[src/rtl/sar_pkg.sv]
// Shared types and constants for the SAR conversion sequencer.
//   sar_state_e   - sequencer FSM state encoding
//   SETTLE_W      - width of the settle counter and settle setting
//   SETTLE_MIN    - smallest settle time ever used (a setting of 0 becomes 1)
//   clamp_settle  - applies SETTLE_MIN to a requested settle time
package sar_pkg;

    typedef enum logic [1:0] {
        ST_IDLE   = 2'd0,
        ST_SETTLE = 2'd1,
        ST_DECIDE = 2'd2,
        ST_DONE   = 2'd3
    } sar_state_e;

    localparam int unsigned SETTLE_W   = 32;
    localparam int unsigned SETTLE_MIN = 1;

    // A settle time of zero would never expire, so clamp it up to one cycle.
    function automatic logic [SETTLE_W-1:0] clamp_settle(input logic [SETTLE_W-1:0] value);
        return (value < SETTLE_W'(SETTLE_MIN)) ? SETTLE_W'(SETTLE_MIN) : value;
    endfunction

endpackage

[src/rtl/settle_timer.sv]
// Loadable 32-bit down-counter that times the DAC settling window for each bit.
//   clk_i, rst_ni  - clock, asynchronous active-low reset
//   clr_i          - force the count to zero (highest priority)
//   load_i         - load value_i
//   value_i        - reload value
//   dec_i          - count down by one; the count saturates at zero
//   expire_c_o     - combinational: count is 1, so this is the last settle cycle
module settle_timer
    import sar_pkg::*;
(
    input  logic                clk_i,
    input  logic                rst_ni,
    input  logic                clr_i,
    input  logic                load_i,
    input  logic [SETTLE_W-1:0] value_i,
    input  logic                dec_i,
    output logic                expire_c_o
);

    logic [SETTLE_W-1:0] count_q;
    logic [SETTLE_W-1:0] count_d;

    // Next count: clear beats load, load beats decrement.
    always_comb begin
        count_d = count_q;
        if (clr_i) begin
            count_d = '0;
        end else if (load_i) begin
            count_d = value_i;
        end else if (dec_i && (count_q != '0)) begin
            count_d = count_q - SETTLE_W'(1);
        end
    end

    always_ff @(posedge clk_i or negedge rst_ni) begin
        if (!rst_ni) begin
            count_q <= '0;
        end else begin
            count_q <= count_d;
        end
    end

    assign expire_c_o = (count_q == SETTLE_W'(1));

endmodule

[src/rtl/sar_sequencer.sv]
// Successive-approximation sequencer driving a PWM DAC and reading back a comparator.
//   i_clk, i_rst_n - clock, asynchronous active-low reset
//   i_start        - start a conversion (accepted only when idle)
//   i_abort        - cancel any conversion and return to idle; wins over i_start
//   i_settle       - cycles per bit for DAC settling, captured at start (0 acts as 1)
//   i_cmp          - comparator, 1 = DAC level above the input
//   o_dac_code     - trial code driven to the DAC (0 while idle)
//   o_busy         - high whenever a conversion is in progress or completing
//   o_done         - one-cycle completion pulse
//   o_result       - last completed conversion, held until the next completion
module sar_sequencer
    import sar_pkg::*;
#(
    parameter int unsigned WIDTH = 8
) (
    input  logic             i_clk,
    input  logic             i_rst_n,
    input  logic             i_start,
    input  logic             i_abort,
    input  logic [31:0]      i_settle,
    input  logic             i_cmp,
    output logic [WIDTH-1:0] o_dac_code,
    output logic             o_busy,
    output logic             o_done,
    output logic [WIDTH-1:0] o_result
);

    localparam int unsigned     IDX_W    = (WIDTH > 1) ? $clog2(WIDTH) : 1;
    localparam logic [WIDTH-1:0] MSB_CODE = WIDTH'(1) << (WIDTH - 1);
    localparam logic [IDX_W-1:0] MSB_IDX  = IDX_W'(WIDTH - 1);

    sar_state_e          state_q,  state_d;
    logic [WIDTH-1:0]    dac_q,    dac_d;
    logic [IDX_W-1:0]    idx_q,    idx_d;
    logic [SETTLE_W-1:0] settle_q, settle_d;
    logic [WIDTH-1:0]    result_q, result_d;
    logic                busy_q,   busy_d;
    logic                done_q,   done_d;

    logic                tmr_clr;
    logic                tmr_load;
    logic                tmr_dec;
    logic [SETTLE_W-1:0] tmr_val;
    logic                tmr_expire;
    logic [SETTLE_W-1:0] settle_clamped;
    logic [WIDTH-1:0]    bit_mask;

    assign settle_clamped = clamp_settle(i_settle);
    assign bit_mask       = WIDTH'(1) << idx_q;

    settle_timer u_settle_timer (
        .clk_i      (i_clk),
        .rst_ni     (i_rst_n),
        .clr_i      (tmr_clr),
        .load_i     (tmr_load),
        .value_i    (tmr_val),
        .dec_i      (tmr_dec),
        .expire_c_o (tmr_expire)
    );

    // Next-state, SAR register and timer control.
    always_comb begin
        state_d  = state_q;
        dac_d    = dac_q;
        idx_d    = idx_q;
        settle_d = settle_q;
        result_d = result_q;
        tmr_clr  = 1'b0;
        tmr_load = 1'b0;
        tmr_dec  = 1'b0;
        tmr_val  = settle_q;

        if (i_abort) begin
            state_d = ST_IDLE;
            dac_d   = '0;
            idx_d   = '0;
            tmr_clr = 1'b1;
        end else begin
            unique case (state_q)
                ST_IDLE: begin
                    if (i_start) begin
                        state_d  = ST_SETTLE;
                        dac_d    = MSB_CODE;
                        idx_d    = MSB_IDX;
                        settle_d = settle_clamped;
                        tmr_load = 1'b1;
                        tmr_val  = settle_clamped;
                    end
                end
                ST_SETTLE: begin
                    tmr_dec = 1'b1;
                    if (tmr_expire) begin
                        state_d = ST_DECIDE;
                    end
                end
                ST_DECIDE: begin
                    // Comparator high means the trial overshot: drop the current bit.
                    dac_d = i_cmp ? (dac_q & ~bit_mask) : dac_q;
                    if (idx_q != '0) begin
                        dac_d    = dac_d | (bit_mask >> 1);
                        idx_d    = idx_q - IDX_W'(1);
                        tmr_load = 1'b1;
                        state_d  = ST_SETTLE;
                    end else begin
                        result_d = dac_d;
                        state_d  = ST_DONE;
                    end
                end
                ST_DONE: begin
                    state_d = ST_IDLE;
                    dac_d   = '0;
                end
                default: begin
                    state_d = ST_IDLE;
                    dac_d   = '0;
                    idx_d   = '0;
                end
            endcase
        end

        busy_d = (state_d != ST_IDLE);
        done_d = (state_d == ST_DONE);
    end

    always_ff @(posedge i_clk or negedge i_rst_n) begin
        if (!i_rst_n) begin
            state_q  <= ST_IDLE;
            dac_q    <= '0;
            idx_q    <= '0;
            settle_q <= '0;
            result_q <= '0;
            busy_q   <= 1'b0;
            done_q   <= 1'b0;
        end else begin
            state_q  <= state_d;
            dac_q    <= dac_d;
            idx_q    <= idx_d;
            settle_q <= settle_d;
            result_q <= result_d;
            busy_q   <= busy_d;
            done_q   <= done_d;
        end
    end

    assign o_dac_code = dac_q;
    assign o_busy     = busy_q;
    assign o_done     = done_q;
    assign o_result   = result_q;

endmodule

[config.mk]
export PLATFORM = ihp-sg13g2
export DESIGN_NAME = sar_sequencer
export DESIGN_NICKNAME = d
export VERILOG_FILES = /design/src/rtl/sar_pkg.sv /design/src/rtl/settle_timer.sv /design/src/rtl/sar_sequencer.sv
export SDC_FILE = /design/constraint.sdc
export NUM_CORES = 1
export LEC_CHECK = 0
export BUFFER_PORTS_ARGS = -buffer_cell sg13g2_buf_2
export CAP_MARGIN = 5
export CORE_MARGIN = 24
export CORE_UTILIZATION = 35
export DETAILED_ROUTE_END_ITERATION = 10
export GPL_ROUTABILITY_DRIVEN = 0
export PLACE_DENSITY = 0.5
export SYNTH_ARGS = -nofsm -noshare
export SYNTH_HDL_FRONTEND = slang
export SYNTH_SLANG_ARGS = --single-unit
[constraint.sdc]
create_clock -name i_clk -period 2.2 [get_ports i_clk]
set_input_delay 0.11 -clock i_clk [delete_from_list [all_inputs] [get_ports i_clk]]
set_output_delay 0.11 -clock i_clk [all_outputs]
set_load 0.05 [all_outputs]
==> results of run 1 <==
worst max-delay path, delay by kind of cell (launching register included):
| family | cells | cell delay (ns) |
|---|---|---|
| and+or+nand+nor | 6 | 1.30 |
| DFF | 1 | 0.21 |
| buffers and inverters | 1 | 0.24 |
power by group:
group	switching, mW	total [mW]	internal [mW]
clock network	0.511	1.61	1.10
registers	0.0869	2.51	2.42
logic	0.414	0.697	0.283
total	1.01	4.82	3.80
per-stage QoR:
step                utilization, %  instances  hold WS [ns]  area [um^2]  total power [mW]
floorplan                        -        496         0.207         8550              3.03
global placement              37.7        554         0.270         8900              3.21
detailed placement            37.7        554         0.273         8900              3.21
CTS                           41.3        583       0.00479         9750              4.84
global route                  41.3        583       0.00362         9750              5.01
finish                        41.3        583        0.0267         9750              4.82
cells in the final DEF, fill, tap and decap left out:
master | Yosys | routed
dfrbpq_1 | 87 | 87
a21oi_1 | 32 | 32
buf_2 | 10 | 58
nor4_2 | 3 | 3
xor2_1 | 8 | 8
nand3_1 | 20 | 20
and3_1 | 6 | 6
buf_8 | 2 | 1
or2_1 | 11 | 11
and2_1 | 8 | 8
a21oi_2 | 3 | 3
nand4_1 | 13 | 13
a221oi_1 | 5 | 5
o21ai_1 | 51 | 51
inv_2 | 1 | 1
and4_1 | 1 | 1
nor3_2 | 4 | 4
dlygate4sd3_1 | 0 | 3
nand2_1 | 45 | 45
mux2_1 | 32 | 32
a22oi_1 | 10 | 10
nor4_1 | 14 | 14
or4_1 | 1 | 1
buf_16 | 1 | 16
buf_1 | 13 | 37
mux2_2 | 6 | 6
nor2b_1 | 13 | 13
nor2_2 | 1 | 1
nand3b_1 | 2 | 2
inv_1 | 16 | 25
nor2_1 | 31 | 31
a21o_1 | 13 | 13
or3_1 | 1 | 1
nor3_1 | 14 | 14
nand2b_1 | 7 | 7
per-layer routing:
| metal | up-vias | GRT usage [%] |
|---|---|---|
| Metal4 | 0 | 0.0421 |
| Metal5 | - | 0 |
| Metal3 | 48 | 10.4 |
| Metal1 | 1983 | - |
| Metal2 | 1837 | 14.0 |
state kept, by name (all words and copies together), names as in the netlist:
| name | flops |
|---|---|
| idx_q | 3 |
| o_busy | 1 |
| o_dac_code | 8 |
| o_done | 1 |
| o_result | 8 |
| settle_q | 32 |
| state_q | 2 |
| u_settle_timer.count_q | 32 |
final cells by class:
type                       count  share of cell area [%]
clock inverter                 9                   0.502
timing repair buffer          98                    8.65
sequential                    87                    43.7
inverter                      17                   0.968
clock buffer                  17                    7.69
multi-input combinational    355                    38.5
worst paths after layout:
path,startpoint,endpoint,slack [ns],cells after the start
setup reg to reg,u_settle_timer.count_q[7],u_settle_timer.count_q[5],0.32,7
hold / removal,i_settle[27],settle_q[27],0.03,2
hold reg to reg,u_settle_timer.count_q[20],u_settle_timer.count_q[20],0.29,2
min in group asynchronous,i_rst_n,u_settle_timer.count_q[22],0.05,1
max in group asynchronous,i_rst_n,settle_q[8],1.46,4
setup / recovery,u_settle_timer.count_q[7],u_settle_timer.count_q[5],0.32,7
kinds of logic (layout without fill, tap and decap cells):
kind of cell,count (synthesis),in the layout
mux,38,38
simple gates,195,195
flops,87,87
compound gates,114,114
xor+xnor,8,8
buf+inv,54,141
==> results.txt, run 1 <==
Syn Nets - 533
Simple-Gate Fraction of Synth Area - 21.0%
RSZ-0062 raised after global routing - no
CTS tree - done
post-synthesis mux area share - 8.20%
Final WS setup - 0.320 ns
Synth Warn # - 1
area share of xor/xnor cells in the synthesized design - 1.36%
main flop type after synthesis - dfrbpq_1
area taken by multi-input logic gates - 3750 um^2
failing checks - max-fanout violations
Least-Margin Pin Slew - 0.486 ns
final setup fails - 0
layout cell share with drive strength beyond 1 - 16.0%
CP cell instances - nor4_2 > and4_1 > nand4_1 > buf_1 > and2_1 > and3_1 > nor3_2
dpl hpwl - 14100 um
clock skew - 0.00347 ns
status - finished, violations left
Mean Syn Cell Area - 17.2 um^2
# DRC - 0
Yosys top cell area share - 49.9%
final hold violation count - 0
Post-CTS Setup Inserts - 0
initial DRC count - 199
complex-gate fraction of the synthesized area - 13.4%
setup TNS - 0 ns
Maximum Capacitance Violations - 0
Avg WL per Cell - 31.3 um
crit-path max cell delay - 0.39 ns
final net count - 613
Final Critical Period - 1.88 ns
Power Dens Cells - 494 nW/um^2
via count - 3868
worst rel slew slack - 80.6%
CTS Sinks - 87
gr usage total - 6.02%
post-route ant nets - 0
ANT cells - 0
Arr. time, crit path - 2.05 ns
register area - 4260 um^2
DR top layer - Metal4
Startpoint Class - register
Metal2 Wirelength - 9140 um
peak supply drop - 0.00748 V
most frequent cell after synthesis - dfrbpq_1
Critical Path Fanout Max - 8
n_taps - 0
latest clock arrival within the worst-skew pair - 0.30 ns
leading area contributor after synthesis - dfrbpq_1
fillers - 1459
largest family of logic cells by synthesized area - simple AND/OR/NAND/NOR gates
Post-Syn Instances - 496
total global routing overflow - 0
sequential area share after synthesis - 49.9%
Final Cycle Share - 85.5%
synth top area cells - dfrbpq_1 (50%), mux2_1 (6.8%), o21ai_1 (5.4%)
Starting Density - 36.2%
final slew viol count - 0
Resized cells post-CTS - 0
CP max stage cell - nand4_1
Buffers on Ports - 54
top achievable clock speed - 0.532 GHz
I/O pins - 55
Placement Setup Slack - 0.372 ns
die width - 204 um
vias in the first global route - 4074
CP required - 2.37 ns
Hold Crit Class - in2reg
number of iterations in the first detailed-routing pass - 4
vias per cell - 6.63
top cells by count, synth - dfrbpq_1 (87), o21ai_1 (51), nand2_1 (45), a21oi_1 (32), mux2_1 (32)
max-fanout violation count - 1
Max H-tree Level - 4
Netlist cell types - 35
routed wire length - 18200 um
Max clock buf depth - 2
Crit. End Element - register
WS Path Type - reg2reg
antenna violations before repair - 0
first-pass GRT wire length - 28300 um
row count - 40
hold buffers post-CTS - 3
synthesized area - 8550 um^2
Die H - 204 um
largest net degree at the start of global routing - 17
register bit count reported by yosys - 87
leakage - 919 nW
Layout area overhead - 14.1%
Core Region - 23600 um^2
TritonCTS Buffers - 17
clk slew on worst S/H paths - 0.03 ns
Clock Tree Root - buf_8
Metal3 WL - 8870 um
Metal4 wire length - 229 um
die area - 41700 um^2
(Power assumes the default switching activity.)
==> inputs of run 2 (changes only) <==
--- a/config.mk
+++ b/config.mk
@@ -5,6 +5,7 @@
 export SDC_FILE = /design/constraint.sdc
 export NUM_CORES = 1
 export LEC_CHECK = 0
+export ABC_AREA = 1
 export BUFFER_PORTS_ARGS = -buffer_cell sg13g2_buf_2
 export CAP_MARGIN = 5
 export CORE_MARGIN = 24
==> run 2 against run 1 <==
Net effect: the run still ends with max-fanout violations unresolved; synthesized cell count grew 13%; via count grew 2.4%; routed wire length shrank 9.5%; core utilization grew 0.20 points; global-route usage shrank 0.51 points; sequential power is essentially flat; register-to-register slack gained 0.10 ns; fmax grew 5.7%; sequential cell count is the same; count of clock-buffer cells in the layout is the same; worst setup slack gained 0.10 ns; worst hold slack gained 0.029 ns; largest power group unchanged.
==> results.txt, run 2 <==
hold buffers post-CTS - 0 (was 3)
Metal4 wire length - 410 um (was 229 um)
Combinational Power Share - 12.7% (was 14.5%)
latest clock arrival within the worst-skew pair - 0.29 ns (was 0.30 ns)
Post-CTS Setup Inserts - 0 (unchanged)
via count - 3960 (was 3868)
peak supply drop - 0.0138 V (was 0.00748 V)
setup TNS - 0 ns (unchanged)
CTS tree - done (unchanged)
row count - 40 (unchanged)
Power Dens Cells - 488 nW/um^2 (was 494 nW/um^2)
Arr. time, crit path - 1.95 ns (was 2.05 ns)
internal power - 3.76 mW (was 3.80 mW)
final slew viol count - 0 (unchanged)
main flop type after synthesis - dfrbpq_1 (unchanged)
Yosys top cell area share - 51.1% (was 49.9%)
Syn Nets - 595 (was 533)
total global routing overflow - 0 (unchanged)
status - finished, violations left (unchanged)
placed insts - 636 (was 554)
Startpoint Class - register (unchanged)
sequential area share after synthesis - 51.1% (was 49.9%)
die width - 202 um (was 204 um)
Maximum Capacitance Violations - 0 (unchanged)
routed wire length - 16500 um (was 18200 um)
I/O pins - 55 (unchanged)
dpl hpwl - 13300 um (was 14100 um)
CP max stage cell - dfrbpq_1 (was nand4_1)
Avg WL per Cell - 24.9 um (was 31.3 um)
initial DRC count - 134 (was 199)
failing checks - max-fanout violations (unchanged)
Worst path most repeated cell - nand2_2
most frequent cell after synthesis - inv_1 (was dfrbpq_1)
Final Critical Period - 1.78 ns (was 1.88 ns)
Post-Layout Cell Count - 662 (was 583)
max-fanout violation count - 1 (unchanged)
Mean Syn Cell Area - 14.9 um^2 (was 17.2 um^2)
post-route ant nets - 0 (unchanged)
final hold violation count - 0 (unchanged)
Hold WS - 0.0556 ns (was 0.0267 ns)
top cells by count, synth - inv_1 (88), dfrbpq_1 (87), nand2_1 (75), o21ai_1 (64), a21oi_1 (54) (was dfrbpq_1 (87), o21ai_1 (51), nand2_1 (45), a21oi_1 (32), mux2_1 (32))
CP cell instances - nor2_2 > nand2_2 > nor3_2 > nand4_1 > nor2_2 > nand2_2 > nand2_2 > nand2_2 > buf_1 > buf_1 > nand2_1 > nand2_1 > nand2_1 (was nor4_2 > and4_1 > nand4_1 > buf_1 > and2_1 > and3_1 > nor3_2)
RSZ-0062 raised after global routing - no (unchanged)
most frequent cells in the layout - inv_1 (97), dfrbpq_1 (87), nand2_1 (75) (was dfrbpq_1 (87), buf_2 (58), o21ai_1 (51))
reg2reg setup slack - 0.42 ns (was 0.32 ns)
sw power - 0.964 mW (was 1.01 mW)
crit-path max cell delay - 0.21 ns (was 0.39 ns)
Hold Crit Class - in2async (was in2reg)
clk slew on worst S/H paths - 0.03 ns (about the same)
register bit count reported by yosys - 87 (unchanged)
Core Region - 23300 um^2 (was 23600 um^2)
Final Cycle Share - 80.9% (was 85.5%)
Layout area overhead - 16.0% (was 14.1%)
Max clock buf depth - 2 (unchanged)
fillers - 1453 (was 1459)
CP required - 2.38 ns (was 2.37 ns)
layout cell share with drive strength beyond 1 - 13.9% (was 16.0%)
Metal3 WL - 7600 um (was 8870 um)
WS Path Type - reg2reg (unchanged)
commonest non-fill, non-tap cell in the layout - inv_1 (was dfrbpq_1)
Metal2 Wirelength - 8500 um (was 9140 um)
leading area contributor after synthesis - dfrbpq_1 (unchanged)
ANT cells - 0 (unchanged)
Die H - 202 um (was 204 um)
TritonCTS Buffers - 17 (unchanged)
synthesized area - 8340 um^2 (was 8550 um^2)
# DRC - 0 (unchanged)
Reg power frac - 53.5% (was 52.1%)
Sw Share - 20.4% (was 21.0%)
die area - 41000 um^2 (was 41700 um^2)
Starting Density - 35.8% (was 36.2%)
first-pass GRT wire length - 26300 um (was 28300 um)
worst path buffer plus inverter count - 2 (was 1)
final net count - 692 (was 613)
leakage - 901 nW (was 919 nW)
number of iterations in the first detailed-routing pass - 4 (unchanged)
Crit path max-delay family - simple AND/OR/NAND/NOR gates (unchanged)
Resized cells post-CTS - 0 (unchanged)
n_taps - 0 (unchanged)
Least-Margin Pin Slew - 0.466 ns (was 0.486 ns)
clock skew - 0.00462 ns (was 0.00347 ns)
top achievable clock speed - 0.562 GHz (was 0.532 GHz)
Synth Warn # - 1 (unchanged)
Critical Path Fanout Max - 8 (unchanged)
vias in the first global route - 4209 (was 4074)
Netlist cell types - 33 (was 35)
leading registers by flop count - settle_q x32, u_settle_timer.count_q x32 (unchanged)
Buffers on Ports - 54 (unchanged)
antenna violations before repair - 0 (unchanged)
Clock Tree Root - buf_8 (unchanged)
clock share of power - 33.9% (was 33.5%)
worst rel slew slack - 81.4% (was 80.6%)
largest net degree at the start of global routing - 17 (unchanged)
synth top area cells - dfrbpq_1 (51%), o21ai_1 (7.0%), nand2_1 (6.5%) (was dfrbpq_1 (50%), mux2_1 (6.8%), o21ai_1 (5.4%))
Power Total - 4.72 mW (was 4.82 mW)
final setup fails - 0 (unchanged)
Post-Syn Instances - 558 (was 496)
gr usage total - 5.51% (was 6.02%)
vias per cell - 5.98 (was 6.63)
CTS Sinks - 87 (unchanged)
Crit. End Element - register (unchanged)
Max H-tree Level - 4 (unchanged)
## run 2: cell type report
cell class / count / area, um^2 / share of cell area (%)
clock buffers: 17 / 749 / 7.74
clock inverters: 9 / 49.0 / 0.506
inverters: 91 / 515 / 5.32
multi-input cells: 355 / 3250 / 33.6
flip-flops and latches: 87 / 4260 / 44.0
repair buffers: 103 / 851 / 8.79
## run 2: per-layer routing
metal	vias to the layer above	part of all wire [%]	GRT usage, %
Metal5	-	0	0
Metal4	0	2.5	0
Metal3	52	46	9.12
Metal2	1804	51	13.4
Metal1	2104	-	-
## run 2: path summary, 6_finish.rpt
kind,startpoint,endpoint,cells after the start
max in group asynchronous,i_rst_n,settle_q[23],4
hold / removal,i_rst_n,settle_q[2],1
hold reg to reg,u_settle_timer.count_q[31],u_settle_timer.count_q[31],2
setup / recovery,u_settle_timer.count_q[3],u_settle_timer.count_q[29],13
setup reg to reg,u_settle_timer.count_q[3],u_settle_timer.count_q[29],13
min in group i_clk,i_settle[15],settle_q[15],3
## run 2: kinds of logic after synthesis
logic type | after synthesis | synth area share (%)
AO/OA/AOI/OAI | 134 | 15.1
XOR/XNOR | 6 | 1.04
AND/OR/NAND/NOR | 204 | 20.5
multiplexers | 11 | 2.39
flip-flops | 87 | 51.1
buffers and inverters | 116 | 9.92
## run 2: power groups by stage
stage / sequential (mW) / clock [mW] / combinational (mW)
5_1_grt: 2.54 / 1.68 / 0.680
4_1_cts: 2.53 / 1.63 / 0.602
3_3_place_gp: 2.55 / 0 / 0.594
2_1_floorplan: 2.55 / 0 / 0.414
6_report: 2.53 / 1.60 / 0.598
3_5_place_dp: 2.55 / 0 / 0.599
## run 2: per-stage QoR
step,area (um^2),util (%),setup slack [ns]
CTS,9680,41.5,0.427
finish,9680,41.5,0.421
global route,9680,41.5,0.203
detailed placement,8880,38.1,0.435
global placement,8880,38.1,0.470
floorplan,8340,-,0.792
==> inputs of run 3 (changes only) <==
--- a/config.mk
+++ b/config.mk
@@ -12,7 +12,7 @@
 export CORE_UTILIZATION = 35
 export DETAILED_ROUTE_END_ITERATION = 10
 export GPL_ROUTABILITY_DRIVEN = 0
-export PLACE_DENSITY = 0.5
+export PLACE_DENSITY = 0.52
 export SYNTH_ARGS = -nofsm -noshare
 export SYNTH_HDL_FRONTEND = slang
 export SYNTH_SLANG_ARGS = --single-unit
==> constraint.sdc (replaced) <==
create_clock -name i_clk -period 1.5 [get_ports i_clk]
set_input_delay 0.075 -clock i_clk [delete_from_list [all_inputs] [get_ports i_clk]]
set_output_delay 0.075 -clock i_clk [all_outputs]
set_load 0.05 [all_outputs]
==> run 3 against run 2 <==
Net effect: sequential power grew 46%; combinational power grew 65%; largest power group unchanged; routed wire length grew 2.7%; critical endpoint is now u_settle_timer.count_q[23]; the flow still finishes with violations (max-fanout violations).
==> results.txt, run 3 (synthesis gave the netlist of run 2 again) <==
Starting Density - 35.8% (unchanged)
leakage - 873 nW (was 901 nW)
via count - 4091 (was 3960)
Crit path max-delay family - simple AND/OR/NAND/NOR gates (unchanged)
CP max stage cell - dfrbpq_1 (unchanged)
Post-Layout Cell Count - 702 (was 662)
commonest non-fill, non-tap cell in the layout - inv_1 (unchanged)
RSZ-0062 raised after global routing - yes (was no)
Die H - 202 um (unchanged)
worst rel slew slack - 82.3% (was 81.4%)
clock skew - 0.00356 ns (was 0.00462 ns)
number of iterations in the first detailed-routing pass - 4 (unchanged)
row count - 40 (unchanged)
final hold violation count - 0 (unchanged)
final net count - 732 (was 692)
antenna violations before repair - 0 (unchanged)
FF-to-FF End - u_settle_timer.count_q[23] (was u_settle_timer.count_q[29])
Metal4 Track Usage GR - 0.0213% (was 0%)
placed insts - 666 (was 636)
busiest grt layer - Metal2 (unchanged)
peak supply drop - 0.00978 V (was 0.0138 V)
Clock Tree Root - buf_8 (unchanged)
top achievable clock speed - 0.687 GHz (was 0.562 GHz)
CP required - 1.68 ns (was 2.38 ns)
die area - 41000 um^2 (unchanged)
ANT cells - 0 (unchanged)
Buffers on Ports - 54 (unchanged)
GR Util Metal2 - 13.4% (unchanged)
Core Region - 23300 um^2 (unchanged)
vias in the first global route - 4174 (was 4209)
Startpoint Class - register (unchanged)
status - finished, violations left (unchanged)
leading registers by flop count - settle_q x32, u_settle_timer.count_q x32 (unchanged)
largest net degree at the start of global routing - 17 (unchanged)
most frequent cells in the layout - inv_1 (94), dfrbpq_1 (85), buf_2 (73) (was inv_1 (97), dfrbpq_1 (87), nand2_1 (75))
Cell Area, Placed - 9180 um^2 (was 8880 um^2)
Hold Crit Class - in2async (unchanged)
crit-path max cell delay - 0.18 ns (was 0.21 ns)
Final Critical Period - 1.46 ns (was 1.78 ns)
CP cell instances - nor2_2 > nand2_2 > nor3_2 > nand4_1 > buf_2 > nor3_2 > buf_2 > nand3_1 > buf_1 > a21oi_2 > o21ai_1 (was nor2_2 > nand2_2 > nor3_2 > nand4_1 > nor2_2 > nand2_2 > nand2_2 > nand2_2 > buf_1 > buf_1 > nand2_1 > nand2_1 > nand2_1)
die width - 202 um (unchanged)
Max clock buf depth - 2 (unchanged)
post-route ant nets - 0 (unchanged)
n_taps - 0 (unchanged)
worst flop-to-flop path startpoint - u_settle_timer.count_q[3] (unchanged)
Max H-tree Level - 4 (unchanged)
max-fanout violation count - 1 (unchanged)
Avg WL per Cell - 24.2 um (was 24.9 um)
latest clock arrival within the worst-skew pair - 0.30 ns (was 0.29 ns)
Arr. time, crit path - 1.63 ns (was 1.95 ns)
Placement Setup Slack - 0.0233 ns (was 0.435 ns)
gr usage total - 5.49% (was 5.51%)
Maximum Capacitance Violations - 0 (unchanged)
fillers - 1447 (was 1453)
layout cell share with drive strength beyond 1 - 20.2% (was 13.9%)
Critical Path Fanout Max - 3 (was 8)
Power Dens Cells - 690 nW/um^2 (was 488 nW/um^2)
Final WS setup - 0.0444 ns (was 0.421 ns)
vias per cell - 5.83 (was 5.98)
dpl hpwl - 13400 um (was 13300 um)
clk slew on worst S/H paths - 0.03 ns (about the same)
reg2reg setup slack - 0.04 ns (was 0.42 ns)
CTS tree - done (unchanged)
first-pass GRT wire length - 26200 um (was 26300 um)
Metal3 Use GR - 9.02% (was 9.12%)
failing checks - max-fanout violations (unchanged)
TritonCTS Buffers - 17 (unchanged)
routed wire length - 17000 um (was 16500 um)
# DRC - 0 (unchanged)
FF-to-FF path depth - 11 (was 13)
I/O pins - 55 (unchanged)
register area - 4270 um^2 (was 4260 um^2)
final setup fails - 0 (unchanged)
Layout area overhead - 22.5% (was 16.0%)
worst path buffer plus inverter count - 3 (was 2)
WS Path Type - reg2reg (unchanged)
area taken by multi-input logic gates - 3340 um^2 (was 3250 um^2)
initial DRC count - 211 (was 134)
Least-Margin Pin Slew - 0.443 ns (was 0.466 ns)
final slew viol count - 0 (unchanged)
total global routing overflow - 0 (unchanged)
CTS Sinks - 87 (unchanged)
Final Cycle Share - 97.0% (was 80.9%)
Final Instance Area - 10200 um^2 (was 9680 um^2)
Crit. End Element - register (unchanged)
## run 3: cell types whose count changed in the layout (fill, tap and decap cells not counted), sizes merged
| cell | delta |
|---|---|
| dlygate4sd3 | +1 |
| buf | +39 |
## run 3: worst max path at each step
stage | start | end | slack [ns] | depth (start not counted)
after CTS | u_settle_timer.count_q[4] | u_settle_timer.count_q[19] | 0.02 | 11
after detailed placement | u_settle_timer.count_q[4] | u_settle_timer.count_q[17] | 0.02 | 12
after global placement | u_settle_timer.count_q[24] | u_settle_timer.count_q[25] | 0.07 | 11
final | u_settle_timer.count_q[3] | u_settle_timer.count_q[23] | 0.04 | 11
after global routing | u_settle_timer.count_q[5] | u_settle_timer.count_q[23] | -0.06 | 11
after floorplan | u_settle_timer.count_q[0] | u_settle_timer.count_q[23] | 0.09 | 13
## run 3: power by group
part           total (mW)  internal, mW  switching (mW)
logic               0.988         0.392           0.597
registers            3.70          3.59           0.117
clock network        2.36          1.61           0.744
## run 3: routing by layer
layer | routed length [um] | part of all wire [%] | up-vias
Metal3 | 7660 | 45 | 65
Metal4 | 344 | 2.0 | 0
Metal2 | 8950 | 53 | 1840
Metal5 | 0 | 0 | -
Metal1 | - | - | 2186
## run 3: worst register-to-register path: cells and delay by family, from the launching register on
kind                   cells  stage delay [ns]
AOI/OAI and AO/OA          2             0.12
buffers and inverters      3             0.37
DFF                        1             0.18
and+or+nand+nor            6             0.66
## run 3: repair_timing
| item | 4_1_cts | 5_1_grt |
|---|---|---|
| endpoints found under the setup margin | 1 | 28 |
| endpoints found under the hold margin | 1 | 0 |
| gates resized for setup | 0 | 37 |
| setup buffers | 1 | 8 |
| pin swaps | 1 | 10 |
| hold buffers | 1 | 0 |
## run 3: through the flow
step	setup TNS [ns]	util [%]	hold WS (ns)	total power, mW
after floorplan	0	-	0.172	4.35
after global placement	0	39.4	0.285	4.64
after detailed placement	0	39.4	0.289	4.66
after CTS	0	42.9	0.0117	7.04
after global routing	-0.370	43.8	0.00976	7.33
final	0	43.8	0.0135	7.05
## run 3: area by class of cell
cell class / count / share of cell area (%)
flip-flops and latches: 87 / 41.8
clock buffers: 17 / 7.34
inverters: 91 / 5.10
multi-input cells: 355 / 32.7
repair buffers: 143 / 12.7
clock inverters: 9 / 0.480
